### config.mk
export PLATFORM = ihp-sg13g2
export DESIGN_NAME = cacheline_adaptor
export DESIGN_NICKNAME = d
export VERILOG_FILES = /design/src/rtl/cacheline_adaptor_pkg.sv /design/src/rtl/cacheline_adaptor.sv
export SDC_FILE = /design/constraint.sdc
export NUM_CORES = 1
export LEC_CHECK = 0
export BUFFER_PORTS_ARGS = -buffer_cell sg13g2_buf_2
export CORE_UTILIZATION = 35
export DETAILED_ROUTE_END_ITERATION = 7
export GPL_ROUTABILITY_DRIVEN = 0
export HOLD_SLACK_MARGIN = 0.02
export PLACE_DENSITY = 0.57
export SETUP_SLACK_MARGIN = 0.1
export SLEW_MARGIN = 15
export SYNTH_ARGS = -nofsm -noshare
export SYNTH_HDL_FRONTEND = slang
export SYNTH_SLANG_ARGS = --single-unit
export TNS_END_PERCENT = 10
### constraint.sdc
create_clock -name clk -period 2.1 [get_ports clk]
set_input_delay 0.21 -clock clk [delete_from_list [all_inputs] [get_ports clk]]
set_output_delay 0.21 -clock clk [all_outputs]
set_load 0.05 [all_outputs]
### src/rtl/cacheline_adaptor_pkg.sv
// Shared cacheline/burst constants, beat-index type and adaptor state encoding.
// Latency: n/a (types and constants only).
// Backpressure: n/a.
package cacheline_adaptor_pkg;

  localparam int CL_LINE_WIDTH  = 256;
  localparam int CL_BURST_WIDTH = 64;
  localparam int CL_BEATS       = CL_LINE_WIDTH / CL_BURST_WIDTH;

  // Index of one memory beat within a cacheline.
  typedef logic [$clog2(CL_BEATS)-1:0] beat_idx_t;

  // Adaptor FSM state, visible to arbiter/cache benches.
  typedef enum logic [1:0] {
    CA_IDLE  = 2'd0,
    CA_READ  = 2'd1,
    CA_WRITE = 2'd2,
    CA_DONE  = 2'd3
  } ca_state_e;

endpackage

### src/rtl/cacheline_adaptor.sv
// Cacheline <-> burst adaptor: one line read/write becomes a BEATS-beat memory burst.
// Latency: accept + gaps + BEATS beats + 1; minimum 5 cycles from acceptance to line_resp_o.
// Backpressure: memory paces beats with burst_resp_i; the arbiter holds its request until line_resp_o.
module cacheline_adaptor
  import cacheline_adaptor_pkg::*;
#(
  parameter int LINE_WIDTH  = CL_LINE_WIDTH,
  parameter int BURST_WIDTH = CL_BURST_WIDTH
) (
  input  logic                   clk,
  input  logic                   rst,
  input  logic [31:0]            line_addr_i,
  input  logic [LINE_WIDTH-1:0]  line_i,
  output logic [LINE_WIDTH-1:0]  line_o,
  input  logic                   line_read_i,
  input  logic                   line_write_i,
  output logic                   line_resp_o,
  output logic [31:0]            burst_addr_o,
  input  logic [BURST_WIDTH-1:0] burst_i,
  output logic [BURST_WIDTH-1:0] burst_o,
  output logic                   burst_read_o,
  output logic                   burst_write_o,
  input  logic                   burst_resp_i
);

  // LINE_WIDTH/BURST_WIDTH must be a power of two >= 2 so the beat counter wraps cleanly.
  localparam int BEATS = LINE_WIDTH / BURST_WIDTH;
  localparam int CNT_W = $clog2(BEATS);
  localparam int OFF_W = $clog2(LINE_WIDTH / 8);

  localparam logic [CNT_W-1:0] LAST_BEAT = CNT_W'(BEATS - 1);
  localparam logic [CNT_W-1:0] ONE_BEAT  = CNT_W'(1);
  // Clears the byte-within-line offset so memory always sees a line-aligned address.
  localparam logic [31:0]      ADDR_MASK = ~((32'd1 << OFF_W) - 32'd1);

  ca_state_e state_q, state_d;
  logic [CNT_W-1:0] cnt_q, cnt_d;
  logic [BEATS-1:0][BURST_WIDTH-1:0] line_buf_q, line_buf_d;
  logic [31:0] addr_q, addr_d;

  // Next-state: accept in IDLE (write wins), step one beat per burst_resp_i, pulse DONE once.
  always_comb begin
    state_d    = state_q;
    cnt_d      = cnt_q;
    line_buf_d = line_buf_q;
    addr_d     = addr_q;
    case (state_q)
      CA_IDLE: begin
        if (line_write_i) begin
          addr_d     = line_addr_i & ADDR_MASK;
          line_buf_d = line_i;
          cnt_d      = '0;
          state_d    = CA_WRITE;
        end else if (line_read_i) begin
          addr_d  = line_addr_i & ADDR_MASK;
          cnt_d   = '0;
          state_d = CA_READ;
        end
      end
      CA_READ: begin
        if (burst_resp_i) begin
          // Little-endian assembly: beat 0 lands in the lowest bits of the line.
          line_buf_d[cnt_q] = burst_i;
          cnt_d             = cnt_q + ONE_BEAT;
          if (cnt_q == LAST_BEAT) begin
            state_d = CA_DONE;
          end
        end
      end
      CA_WRITE: begin
        if (burst_resp_i) begin
          cnt_d = cnt_q + ONE_BEAT;
          if (cnt_q == LAST_BEAT) begin
            state_d = CA_DONE;
          end
        end
      end
      CA_DONE: begin
        // Requests are not sampled here; the arbiter drops them on line_resp_o.
        state_d = CA_IDLE;
      end
      default: begin
        state_d = CA_IDLE;
      end
    endcase
  end

  // State registers with synchronous reset; a reset mid-burst simply abandons the transaction.
  always_ff @(posedge clk) begin
    if (rst) begin
      state_q    <= CA_IDLE;
      cnt_q      <= '0;
      line_buf_q <= '0;
      addr_q     <= '0;
    end else begin
      state_q    <= state_d;
      cnt_q      <= cnt_d;
      line_buf_q <= line_buf_d;
      addr_q     <= addr_d;
    end
  end

  // Outputs are pure decodes of registered state, so none depend combinationally on inputs.
  assign line_resp_o   = (state_q == CA_DONE);
  assign burst_read_o  = (state_q == CA_READ);
  assign burst_write_o = (state_q == CA_WRITE);
  assign burst_addr_o  = addr_q;
  assign line_o        = line_buf_q;
  assign burst_o       = line_buf_q[cnt_q];

endmodule

==> summary.md, run 1 <==
| Metric | Value |
|---|---|
| Die area | `106000 sq um` |
| H-tree levels | `3` |
| Synth top area share | `47.7%` |
| P&R area growth vs syn | `36.4%` |
| Final setup viols | `0` |
| Max Slew Vio Count | `0` |
| Fmax | `between 0.5 and 0.6 GHz` |
| Die width | `325 um` |
| Pre-CTS WS | `0.321 ns` |
| Area contributors post-synth | `dfrbpq_1, a221oi_1, mux4_1, a21oi_1, and2_1` |
| Avg Cell Area, Syn | `approximately 17 sq um` |
| Initial core utilization | `a little over a third` |
| Slew HR | `between 80 and 90%` |
| Number of global-route vias before repair | `17.1k` |
| Final Hold Viols | `0` |
| Via count | `16.5k` |
| CTS tree | `built` |
| Ant diodes | `0` |
| Metal3 routed WL | `47300 um` |
| Final WS setup | `between 0.15 and 0.2 ns` |
| Final-stage net count | `3173` |
| Flops & latches, synth | `around 290` |
| IO Pins | `712` |
| Post-route clock period utilization | `91.0%` |
| Post-synthesis xor/xnor area fraction | `less than 1%` |
| Grt total ovfl | `0` |
| Main synth FF type | `dfrbpq_1` |
| Post-synthesis mux area share | `8.34%` |
| Critical path fanouts, max | `7` |
| Cell Pwr Density | `420 nW/um^2` |
| Initial antenna violation count | `0` |
| CORE AREA | `83200 sq um` |
| Peak VDD IR | `12.3 mV` |
| RSZ-0062 raised after global routing | `true` |
| Finished Core Util | `~48%` |
| Number of synthesis warnings | `1` |
| WS Path Type | `flop to output port` |
| Core Rows | `76` |
| Setup TNS | `0 ns` |
| Max-Cap Viols | `0` |
| Syn Inst Count | `1687` |
| Clock root buffer | `buf_16` |
| DR vias/cell | `slightly below 6` |
| Ratio of cells with drive above 1 in the final layout | `28.2%` |
| Post-synth top area cell | `dfrbpq_1` |
| IO buf count | `701` |
| Global-route wire length before repair | `~140000 um` |
| Hpwl dp | `just over 80000 um` |
| Starting DRC count in detailed routing | `~980` |
| Synthesized area | `29500 sq um` |
| Metal4 wire len | `2750 um` |
| Max-fanout violation count | `0` |
| Sequential area share after synthesis | `47.7%` |
| Drt pass-1 iters | `5` |
| Clock Sink Count | `287` |
| Worst skew pair latency | `around 0.27 ns` |
| Routed Metal2 length | `48600 um` |
| Count of different cell masters after synthesis | `28` |
| Final ANT Viol Nets | `0` |
| Hold crit path type | `input pin to flop` |
| Post-synthesis compound-gate area fraction | `19.8%` |
| Clock skew | `0.00851 ns` |
| Maximum clock insertion buffer count | `3` |
| Arr. time, crit path | `1.70 ns` |
| Min Clock Period, post-route | `roughly 1.9 ns` |
| Top-count cell post-synth | `dfrbpq_1` |
| Critical Path RT | `1.89 ns` |
| WL final | `98700 um` |
| Clock-pin slew on the worst setup and hold paths | `0.03 ns` |
| Vert. Die Dim | `325 um` |
| Critical Path Sink Type | `output port` |
| Setup crit start kind | `flop` |
| CTS Buf Count | `45` |
| Total GRT Usage | `a little under an eighth` |
| Cts hold-fix bufs | `0` |
| Status | `finished, final reports clean` |
| Filler Cells Inserted | `4973` |
| Remaining DRCs | `0` |
| Least-Margin Pin Slew | `~0.48 ns` |
| Tapcell count | `0` |
| Pin count of the biggest net entering global routing | `9` |
| Post-synth top cells | `dfrbpq_1, a221oi_1, a21oi_1, and2_1, inv_1` |
| WL/cell | `between 30 and 40 um` |
| Simple-gate share of the synthesized area | `13.1%` |
| LEAKAGE | `2.90 uW` |
| Largest family of logic cells by synthesized area | `compound AO/OA/AOI/OAI gates` |
timing repair:
| item | 4_1_cts | 5_1_grt |
|---|---|---|
| setup endpoints to repair | 0 | 12 |
| resized for setup | 0 | 1 |
| setup buffers | 0 | 0 |
metrics by stage:
| step | cell area, sq um | cells | power [uW] | hold WS, ns |
|---|---|---|---|---|
| after floorplan | 31600 | 1977 | 10600 | 0.316 |
| after global placement | 38000 | 2769 | 11700 | 0.287 |
| after detailed placement | 38000 | 2769 | 11800 | 0.290 |
| after CTS | 40200 | 2819 | 16900 | 0.0545 |
| after global routing | 40200 | 2819 | 17400 | 0.0627 |
| final | 40200 | 2819 | 16900 | 0.109 |
registers in the layout, indices dropped and copies added (netlist names):
register      count
line_o          256
burst_addr_o     27
cnt_q             2
state_q           2
worst paths after layout:
| check | endpoint | slack [ns] | start | cells after the start |
|---|---|---|---|---|
| setup reg to reg | line_o[151] | 0.41 | state_q[0] | 6 |
| hold / removal | burst_addr_o[12] | 0.11 | line_addr_i[12] | 3 |
| hold reg to reg | burst_addr_o[12] | 0.29 | burst_addr_o[12] | 2 |
| setup / recovery | burst_o[41] | 0.19 | cnt_q[1] | 4 |
worst max-delay path: stages (launching register included):
cell,delay [ns]
dfrbpq_1,0.24
buf_1,0.30
buf_1,0.40
mux4_1,0.32
buf_2,0.16
report_power, final:
| part | internal (uW) | switching (uW) |
|---|---|---|
| clock | 3390 | 1740 |
| sequential | 8030 | 320 |
| combinational | 1150 | 2240 |
layer usage:
| layer | share of wire (%) | global-route usage (%) |
|---|---|---|
| Metal4 | 2.8 | 0.220 |
| Metal2 | 49 | 27.2 |
| Metal5 | 0.026 | 0 |
| Metal3 | 48 | 20.1 |
area by class of cell:
type / count / area [sq um] / area share [%]
repair buffers: 979 / 8530 / 21.2
clock inverters: 1 / 5.44 / 0.0135
flip-flops and latches: 287 / 14100 / 35.0
multi-input cells: 1017 / 12200 / 30.3
clock buffers: 49 / 2220 / 5.53
inverters: 194 / 1060 / 2.63
tie cells: 292 / 2120 / 5.27
cells in the final DEF, fill, tap and decap left out, drive strengths merged:
cell type	n
nand3b	1
xor2	1
dfrbpq	287
nand4	2
o21ai	6
nor3	64
nor2	66
nor4	1
nor2b	3
nand3	1
a221oi	256
mux2	1
nand2b	7
inv	195
tielo	5
or2	1
buf	1028
nand2	121
a21o	3
and2	195
tiehi	287
a21oi	224
mux4	64
logic make-up after synthesis:
| family | after synthesis |
|---|---|
| compound gates | 489 |
| xor+xnor | 1 |
| buf+inv | 381 |
| flops | 287 |
| mux | 65 |
| other cells | 2 |
| simple gates | 462 |
(Power assumes the default switching activity.)
==> run 2, diff against run 1 <==
--- a/config.mk
+++ b/config.mk
@@ -8,4 +8,5 @@
 export BUFFER_PORTS_ARGS = -buffer_cell sg13g2_buf_2
 export CORE_UTILIZATION = 35
+export CTS_BUF_LIST = sg13g2_buf_4 sg13g2_buf_8
 export DETAILED_ROUTE_END_ITERATION = 7
 export GPL_ROUTABILITY_DRIVEN = 0
==> constraint.sdc (replaced) <==
create_clock -name clk -period 2.1 [get_ports clk]
set_input_delay 0.315 -clock clk [delete_from_list [all_inputs] [get_ports clk]]
set_output_delay 0.315 -clock clk [all_outputs]
set_load 0.05 [all_outputs]
==> run 2 against run 1 <==
Compared with the run above: cell count about the same; via count is 0.65% lower; global-route usage rose by 0.064 points; die area is the same; final area down 2.4%; setup slack improved by 0.021 ns; power shrank 11%; sequential share of layout area grew 0.84 points; core utilization is 1.1 points lower; sequential power about the same; register-to-register slack worse by 0.15 ns; clock skew up 0.0022 ns; critical endpoint is now burst_o[38]; largest power group unchanged.
==> summary.md, run 2 (same netlist as run 1, synthesis figures left out) <==
| Metric | Value |
|---|---|
| Least-Margin Pin Slew | `0.508 ns (+0.0264 ns)` |
| Core Rows | `76 (unchanged)` |
| Status | `finished, final reports clean` |
| Pin count of the biggest net entering global routing | `9 (unchanged)` |
| CP delay by family, top | `buffers and inverters` |
| Cell Pwr Density | `381 nW/um^2 (-9.4%)` |
| Post-CTS Setup Inserts | `0 (unchanged)` |
| Ant diodes | `0 (unchanged)` |
| Hpwl dp | `82200 um (-0.23%)` |
| Drt pass-1 iters | `5 (unchanged)` |
| Final-stage net count | `3174 (+0.032%)` |
| Arr. time, crit path | `1.58 ns (-0.12 ns)` |
| Critical path buffers and inverters | `4 (+1)` |
| Global-route wire length before repair | `141000 um (+0.68%)` |
| Clock skew | `0.0107 ns (+0.00217 ns)` |
| Filler Cells Inserted | `5090 (+2.4%)` |
| CTS Buf Count | `45 (unchanged)` |
| Clock root buffer | `buf_8` |
| Clock Sink Count | `287 (unchanged)` |
| Slew HR | `79.7% (-1.1 points)` |
| Setup crit start kind | `flop` |
| Hold Path Stages | `3 (unchanged)` |
| Max reg flops | `256 (unchanged)` |
| RSZ-0062 raised after global routing | `false` |
| Die width | `325 um (unchanged)` |
| Worst skew pair latency | `0.31 ns (+0.04 ns)` |
| WL final | `98900 um (+0.17%)` |
| Hold crit path type | `input pin to flop` |
| Final Hold Viols | `0 (unchanged)` |
| Setup TNS | `0 ns (unchanged)` |
| Max Slew Vio Count | `0 (unchanged)` |
| Reg2reg start | `state_q[0]` |
| Initial antenna violation count | `0 (unchanged)` |
| P&R area growth vs syn | `33.2%` |
| Total power | `14900 uW (-11%)` |
| Largest stage delay on the critical path | `0.25 ns (-0.15 ns)` |
| Final ANT Viol Nets | `0 (unchanged)` |
| Clock-pin slew on the worst setup and hold paths | `0.03 ns (about the same)` |
| IO Pins | `712 (unchanged)` |
| Final setup viols | `0 (unchanged)` |
| Number of global-route vias before repair | `17.4k (+1.9%)` |
| WS Path Type | `flop to output port` |
| Initial core utilization | `35.4% (unchanged)` |
| CORE AREA | `83200 sq um (unchanged)` |
| Commonest non-fill, non-tap cell in the layout | `buf_2` |
| H-tree levels | `3 (unchanged)` |
| R2R cell count | `7 (+1)` |
| Via count | `16.4k (-0.65%)` |
| Total GRT Usage | `11.8% (+0.064 points)` |
| Setup crit start | `cnt_q[0]` |
| Critical path fanouts, max | `8 (+1)` |
| Fmax | `0.529 GHz (+1.1%)` |
| Post-route clock period utilization | `90.0% (-1.0 points)` |
| Hold_ws | `0.182 ns (+0.0732 ns)` |
| Remaining DRCs | `0 (unchanged)` |
| Starting DRC count in detailed routing | `1086 (+11%)` |
| Commonest non-fill, non-tap cells in the layout | `buf_2, dfrbpq_1, tiehi, a221oi_1, a21oi_1` |
| DR vias/cell | `5.83 (-0.68%)` |
| Max-fanout violation count | `0 (unchanged)` |
| Ratio of cells with drive above 1 in the final layout | `28.9% (+0.70 points)` |
| Max-Cap Viols | `0 (unchanged)` |
| CTS tree | `built` |
| Cts hold-fix bufs | `0 (unchanged)` |
| Tapcell count | `0 (unchanged)` |
| Critical Path RT | `1.78 ns (-0.11 ns)` |
| Maximum clock insertion buffer count | `3 (unchanged)` |
| Vert. Die Dim | `325 um (unchanged)` |
| Reg2reg end | `line_o[168]` |
| LEAKAGE | `2.93 uW (+0.85%)` |
| Worst Hold End | `burst_addr_o[18]` |
| Grt total ovfl | `0 (unchanged)` |
| Min Clock Period, post-route | `1.89 ns (-0.0212 ns)` |
| Peak VDD IR | `21.8 mV (+77%)` |
| Hold wc startpoint | `line_addr_i[18]` |
| Critical Path Sink Type | `output port` |
| Worst path slowest cell | `dfrbpq_1` |
| Die area | `106000 sq um (unchanged)` |
| WL/cell | `35.1 um (+0.13%)` |
| IO buf count | `701 (unchanged)` |
| R2R setup slack | `0.26 ns (-0.15 ns)` |
| CP cell instances | `buf_2, buf_1, buf_1, mux4_1, buf_2` |
==> run 2: repair_timing <==
item	in CTS	in global routing
pin swaps	0	0
resized for setup	3	12
endpoints found under the hold margin	0	0
setup endpoints to repair	28	78
==> run 2: where the power goes <==
| part | internal (uW) | switching, uW |
|---|---|---|
| combinational | 1160 | 2250 |
| sequential | 8020 | 318 |
| clock | 1720 | 1470 |
| total | 10900 | 4040 |
==> run 2: worst max-delay path by stage <==
stage	to	slack [ns]	depth (start not counted)
after floorplan	burst_o[22]	0.71	4
after global placement	line_o[168]	0.19	7
after detailed placement	line_o[163]	0.11	7
after CTS	burst_o[53]	0.05	5
after global routing	burst_o[13]	0.11	5
final	burst_o[38]	0.21	5
==> run 2: layout make-up <==
class	count	area, sq um	share of cell area, %
tie	292	2120	5.40
clock buffer	49	1160	2.95
inverter	194	1060	2.69
clock inverter	1	5.44	0.0139
timing repair buffer	980	8650	22.0
multi-input combinational	1017	12200	31.1
sequential	287	14100	35.8
==> run 2: worst reg2reg max path: cells and delay by family, from the launching register on <==
kind                   cells  stage delay (ns)
AO/OA/AOI/OAI              2             0.42
buffers and inverters      4             0.99
flip-flops                 1             0.20
AND/OR/NAND/NOR            1             0.08
==> run 2: through the flow <==
step	worst slack (ns)	util (%)	cells	cell area (sq um)
after floorplan	0.713	-	1977	31600
after global placement	0.188	45.7	2769	38000
after detailed placement	0.113	45.7	2770	38000
after CTS	0.0520	47.1	2820	39200
after global routing	0.107	47.2	2820	39200
final	0.210	47.2	2820	39200
==> run 2: metal layers <==
metal / routed length [um] / GRT usage, %
Metal3: 47600 / 20.4
Metal4: 2080 / 0.156
Metal2: 49200 / 27.2
Metal5: 12 / 0
==> run 3, diff against run 2 <==
- CELL_PAD_IN_SITES_DETAIL_PLACEMENT: unset -> 2
- CELL_PAD_IN_SITES_GLOBAL_PLACEMENT: unset -> 2
- PLACE_DENSITY: 0.57 -> 0.86
==> run 3 against run 2 <==
Compared with the run above: first-iteration DRC count down 1.9%; sequential cell count stayed put; count of clock-buffer cells in the layout did not move; non-clock buffer count is the same; power rose by 0.60%; critical path depth shrank 1; sequential power barely moved; fmax down 2.8%; sequential share of layout area grew 0.083 points; combinational power is 1% higher; via count grew 3.3%; clock skew grew 0.0011 ns; largest power group unchanged.
==> summary.md, run 3 (same netlist as run 1, synthesis figures left out) <==
| Metric | Value |
|---|---|
| IO Pins | `712 (unchanged)` |
| Initial antenna violation count | `0 (unchanged)` |
| Setup TNS | `0 ns (unchanged)` |
| Critical path buffers and inverters | `3 (-1)` |
| Clock root buffer | `buf_8` |
| IO buf count | `701 (unchanged)` |
| Largest stage delay on the critical path | `0.38 ns (+0.13 ns)` |
| Status | `finished, final reports clean` |
| Least-Margin Pin Slew | `0.565 ns (+0.0571 ns)` |
| Initial core utilization | `35.4% (unchanged)` |
| Via count | `17.0k (+3.3%)` |
| Clock network power share | `21.4% (about the same)` |
| Ant diodes | `0 (unchanged)` |
| LEAKAGE | `2.88 uW (-1.8%)` |
| Tapcell count | `0 (unchanged)` |
| Slew HR | `77.5% (-2.3 points)` |
| Final Hold Viols | `0 (unchanged)` |
| Clock skew | `0.0118 ns (+0.00112 ns)` |
| Hold Path Stages | `3 (unchanged)` |
| Grt total ovfl | `0 (unchanged)` |
| Switching power total | `4140 uW (+2.5%)` |
| Remaining DRCs | `0 (unchanged)` |
| Critical Path RT | `1.78 ns (about the same)` |
| CP delay by family, top | `buffers and inverters` |
| Final-stage net count | `3174 (unchanged)` |
| Vert. Die Dim | `325 um (unchanged)` |
| Combinational share of power | `23.0% (+0.2 points)` |
| Area of the multi-input gates | `12200 sq um (unchanged)` |
| CTS Buf Count | `45 (unchanged)` |
| Metal4 wire len | `3220 um (+55%)` |
| Cts hold-fix bufs | `0 (unchanged)` |
| Core Rows | `76 (unchanged)` |
| Peak VDD IR | `18.4 mV (-16%)` |
| Starting DRC count in detailed routing | `1065 (-1.9%)` |
| Cell mode on critical path | `buf_2` |
| Final ANT Viol Nets | `0 (unchanged)` |
| Max reg flops | `256 (unchanged)` |
| Pin count of the biggest net entering global routing | `9 (unchanged)` |
| Routing usage on Metal2 | `33.3% (+6.1 points)` |
| Max-fanout violation count | `0 (unchanged)` |
| Final setup viols | `0 (unchanged)` |
| Min Clock Period, post-route | `1.94 ns (+0.0537 ns)` |
| Critical path fanouts, max | `8 (unchanged)` |
| Die area | `106000 sq um (unchanged)` |
| Fmax | `0.514 GHz (-2.8%)` |
| Register area | `14100 sq um (unchanged)` |
| Global-route wire length before repair | `159000 um (+13%)` |
| Hold crit path type | `input pin to flop` |
| Clock-pin slew on the worst setup and hold paths | `0.04 ns (about the same)` |
| Switching Share | `27.5% (+0.52 points)` |
| CORE AREA | `83200 sq um (unchanged)` |
| Drt pass-1 iters | `5 (unchanged)` |
| Routed Metal2 length | `59000 um (+20%)` |
| Stages on worst setup path | `4 (-1)` |
| GR Util Metal3 | `20.8% (+0.47 points)` |
| Metal4 usage | `0.393% (+0.24 points)` |
| Setup crit start kind | `flop` |
| Total GRT Usage | `13.3% (+1.6 points)` |
| Number of global-route vias before repair | `18.3k (+5.0%)` |
| Cell Pwr Density | `384 nW/um^2 (+0.83%)` |
| Cell Count, Final, Fillers Out | `2820 (unchanged)` |
| Finished Core Util | `47.1% (-0.11 points)` |
| Commonest non-fill, non-tap cells in the layout | `buf_2, dfrbpq_1, tiehi, a221oi_1, buf_1` |
| H-tree levels | `3 (unchanged)` |
| DR vias/cell | `6.02 (+3.3%)` |
| Maximum clock insertion buffer count | `3 (unchanged)` |
| CP cell instances | `buf_2, buf_1, mux4_1, buf_2` |
| Die width | `325 um (unchanged)` |
| Clock Sink Count | `287 (unchanged)` |
| Metal3 routed WL | `48700 um (+2.4%)` |
| Max-Cap Viols | `0 (unchanged)` |
| WL/cell | `39.4 um (+12%)` |
| Hpwl dp | `93400 um (+14%)` |
| DP Cell Count | `2770 (unchanged)` |
| Worst path slowest cell | `buf_1` |
| Filler Cells Inserted | `5573 (+9.5%)` |
| P&R area growth vs syn | `32.9%` |
| RSZ-0062 raised after global routing | `true` |
| Max Slew Vio Count | `0 (unchanged)` |
| Arr. time, crit path | `1.63 ns (+0.05 ns)` |
| Worst skew pair latency | `0.31 ns (about the same)` |
| Critical Path Sink Type | `output port` |
| WL final | `111000 um (+12%)` |
| WS Path Type | `flop to output port` |
| Ratio of cells with drive above 1 in the final layout | `28.2% (-0.78 points)` |
| Commonest non-fill, non-tap cell in the layout | `buf_2` |
| GRT busiest layer | `Metal2` |
| R2R cell count | `7 (unchanged)` |
| Int Power | `10900 uW (-0.12%)` |
| CTS tree | `built` |
| Post-route clock period utilization | `92.6% (+2.6 points)` |
| Reg power frac | `55.6% (-0.2 points)` |
==> run 3: changes by cell type in the layout (fill, tap and decap cells not counted) <==
cell / previous run / this run
buf_1: 217 / 239
buf_8: 55 / 53
buf_4: 12 / 8
buf_2: 745 / 729
==> run 3: worst reg2reg max path, stage by stage, from the launching register on <==
cell,delay [ns]
dfrbpq_1,0.23
buf_1,0.16
nand3b_1,0.14
o21ai_1,0.28
nand2b_2,0.19
buf_2,0.20
buf_1,0.22
a221oi_1,0.22
==> run 3: area by class of cell <==
cell class	instances	area share [%]
flip-flops and latches	287	35.9
repair buffers	980	21.9
clock buffers	49	2.95
inverters	194	2.70
clock inverters	1	0.0139
tie cells	292	5.41
multi-input cells	1017	31.1
==> run 3: power groups by stage <==
| stage | Sequential [uW] | Clock, uW | Combinational [uW] |
|---|---|---|---|
| 4_1_cts | 8350 | 3240 | 3450 |
| 3_3_place_gp | 8400 | 0 | 3330 |
| 6_report | 8360 | 3210 | 3460 |
| 2_1_floorplan | 9070 | 0 | 1500 |
| 5_1_grt | 8400 | 3460 | 3690 |
| 3_5_place_dp | 8430 | 0 | 3430 |
==> run 3: layer usage <==
metal | part of all wire, % | vias to the layer above
Metal2 | 53 | 8270
Metal5 | 0.085 | -
Metal1 | - | 8337
Metal3 | 44 | 377
Metal4 | 2.9 | 2
==> run 3: path summary, 6_finish.rpt <==
kind               startpoint                to  slack [ns]
min reg2reg  burst_addr_o[20]  burst_addr_o[20]        0.30
min           line_addr_i[23]  burst_addr_o[23]        0.18
max                  cnt_q[1]       burst_o[51]        0.16
max reg2reg        state_q[0]        line_o[12]        0.30
==> run 3: timing repair <==
action                                 CTS  global route
setup buffers                            0             0
cloned                                   0             0
gates resized for setup                  1             3
setup endpoints to repair                5            35
endpoints found under the hold margin    0             0
==> run 3: stage by stage <==
stage	power (uW)	hold WS, ns	instance area (sq um)	worst slack (ns)
CTS	15000	0.144	39100	0.101
finish	15000	0.182	39100	0.156
global placement	11700	0.286	38000	0.307
global route	15500	0.140	39100	0.0328
detailed placement	11900	0.291	38000	0.157
floorplan	10600	0.421	31600	0.713
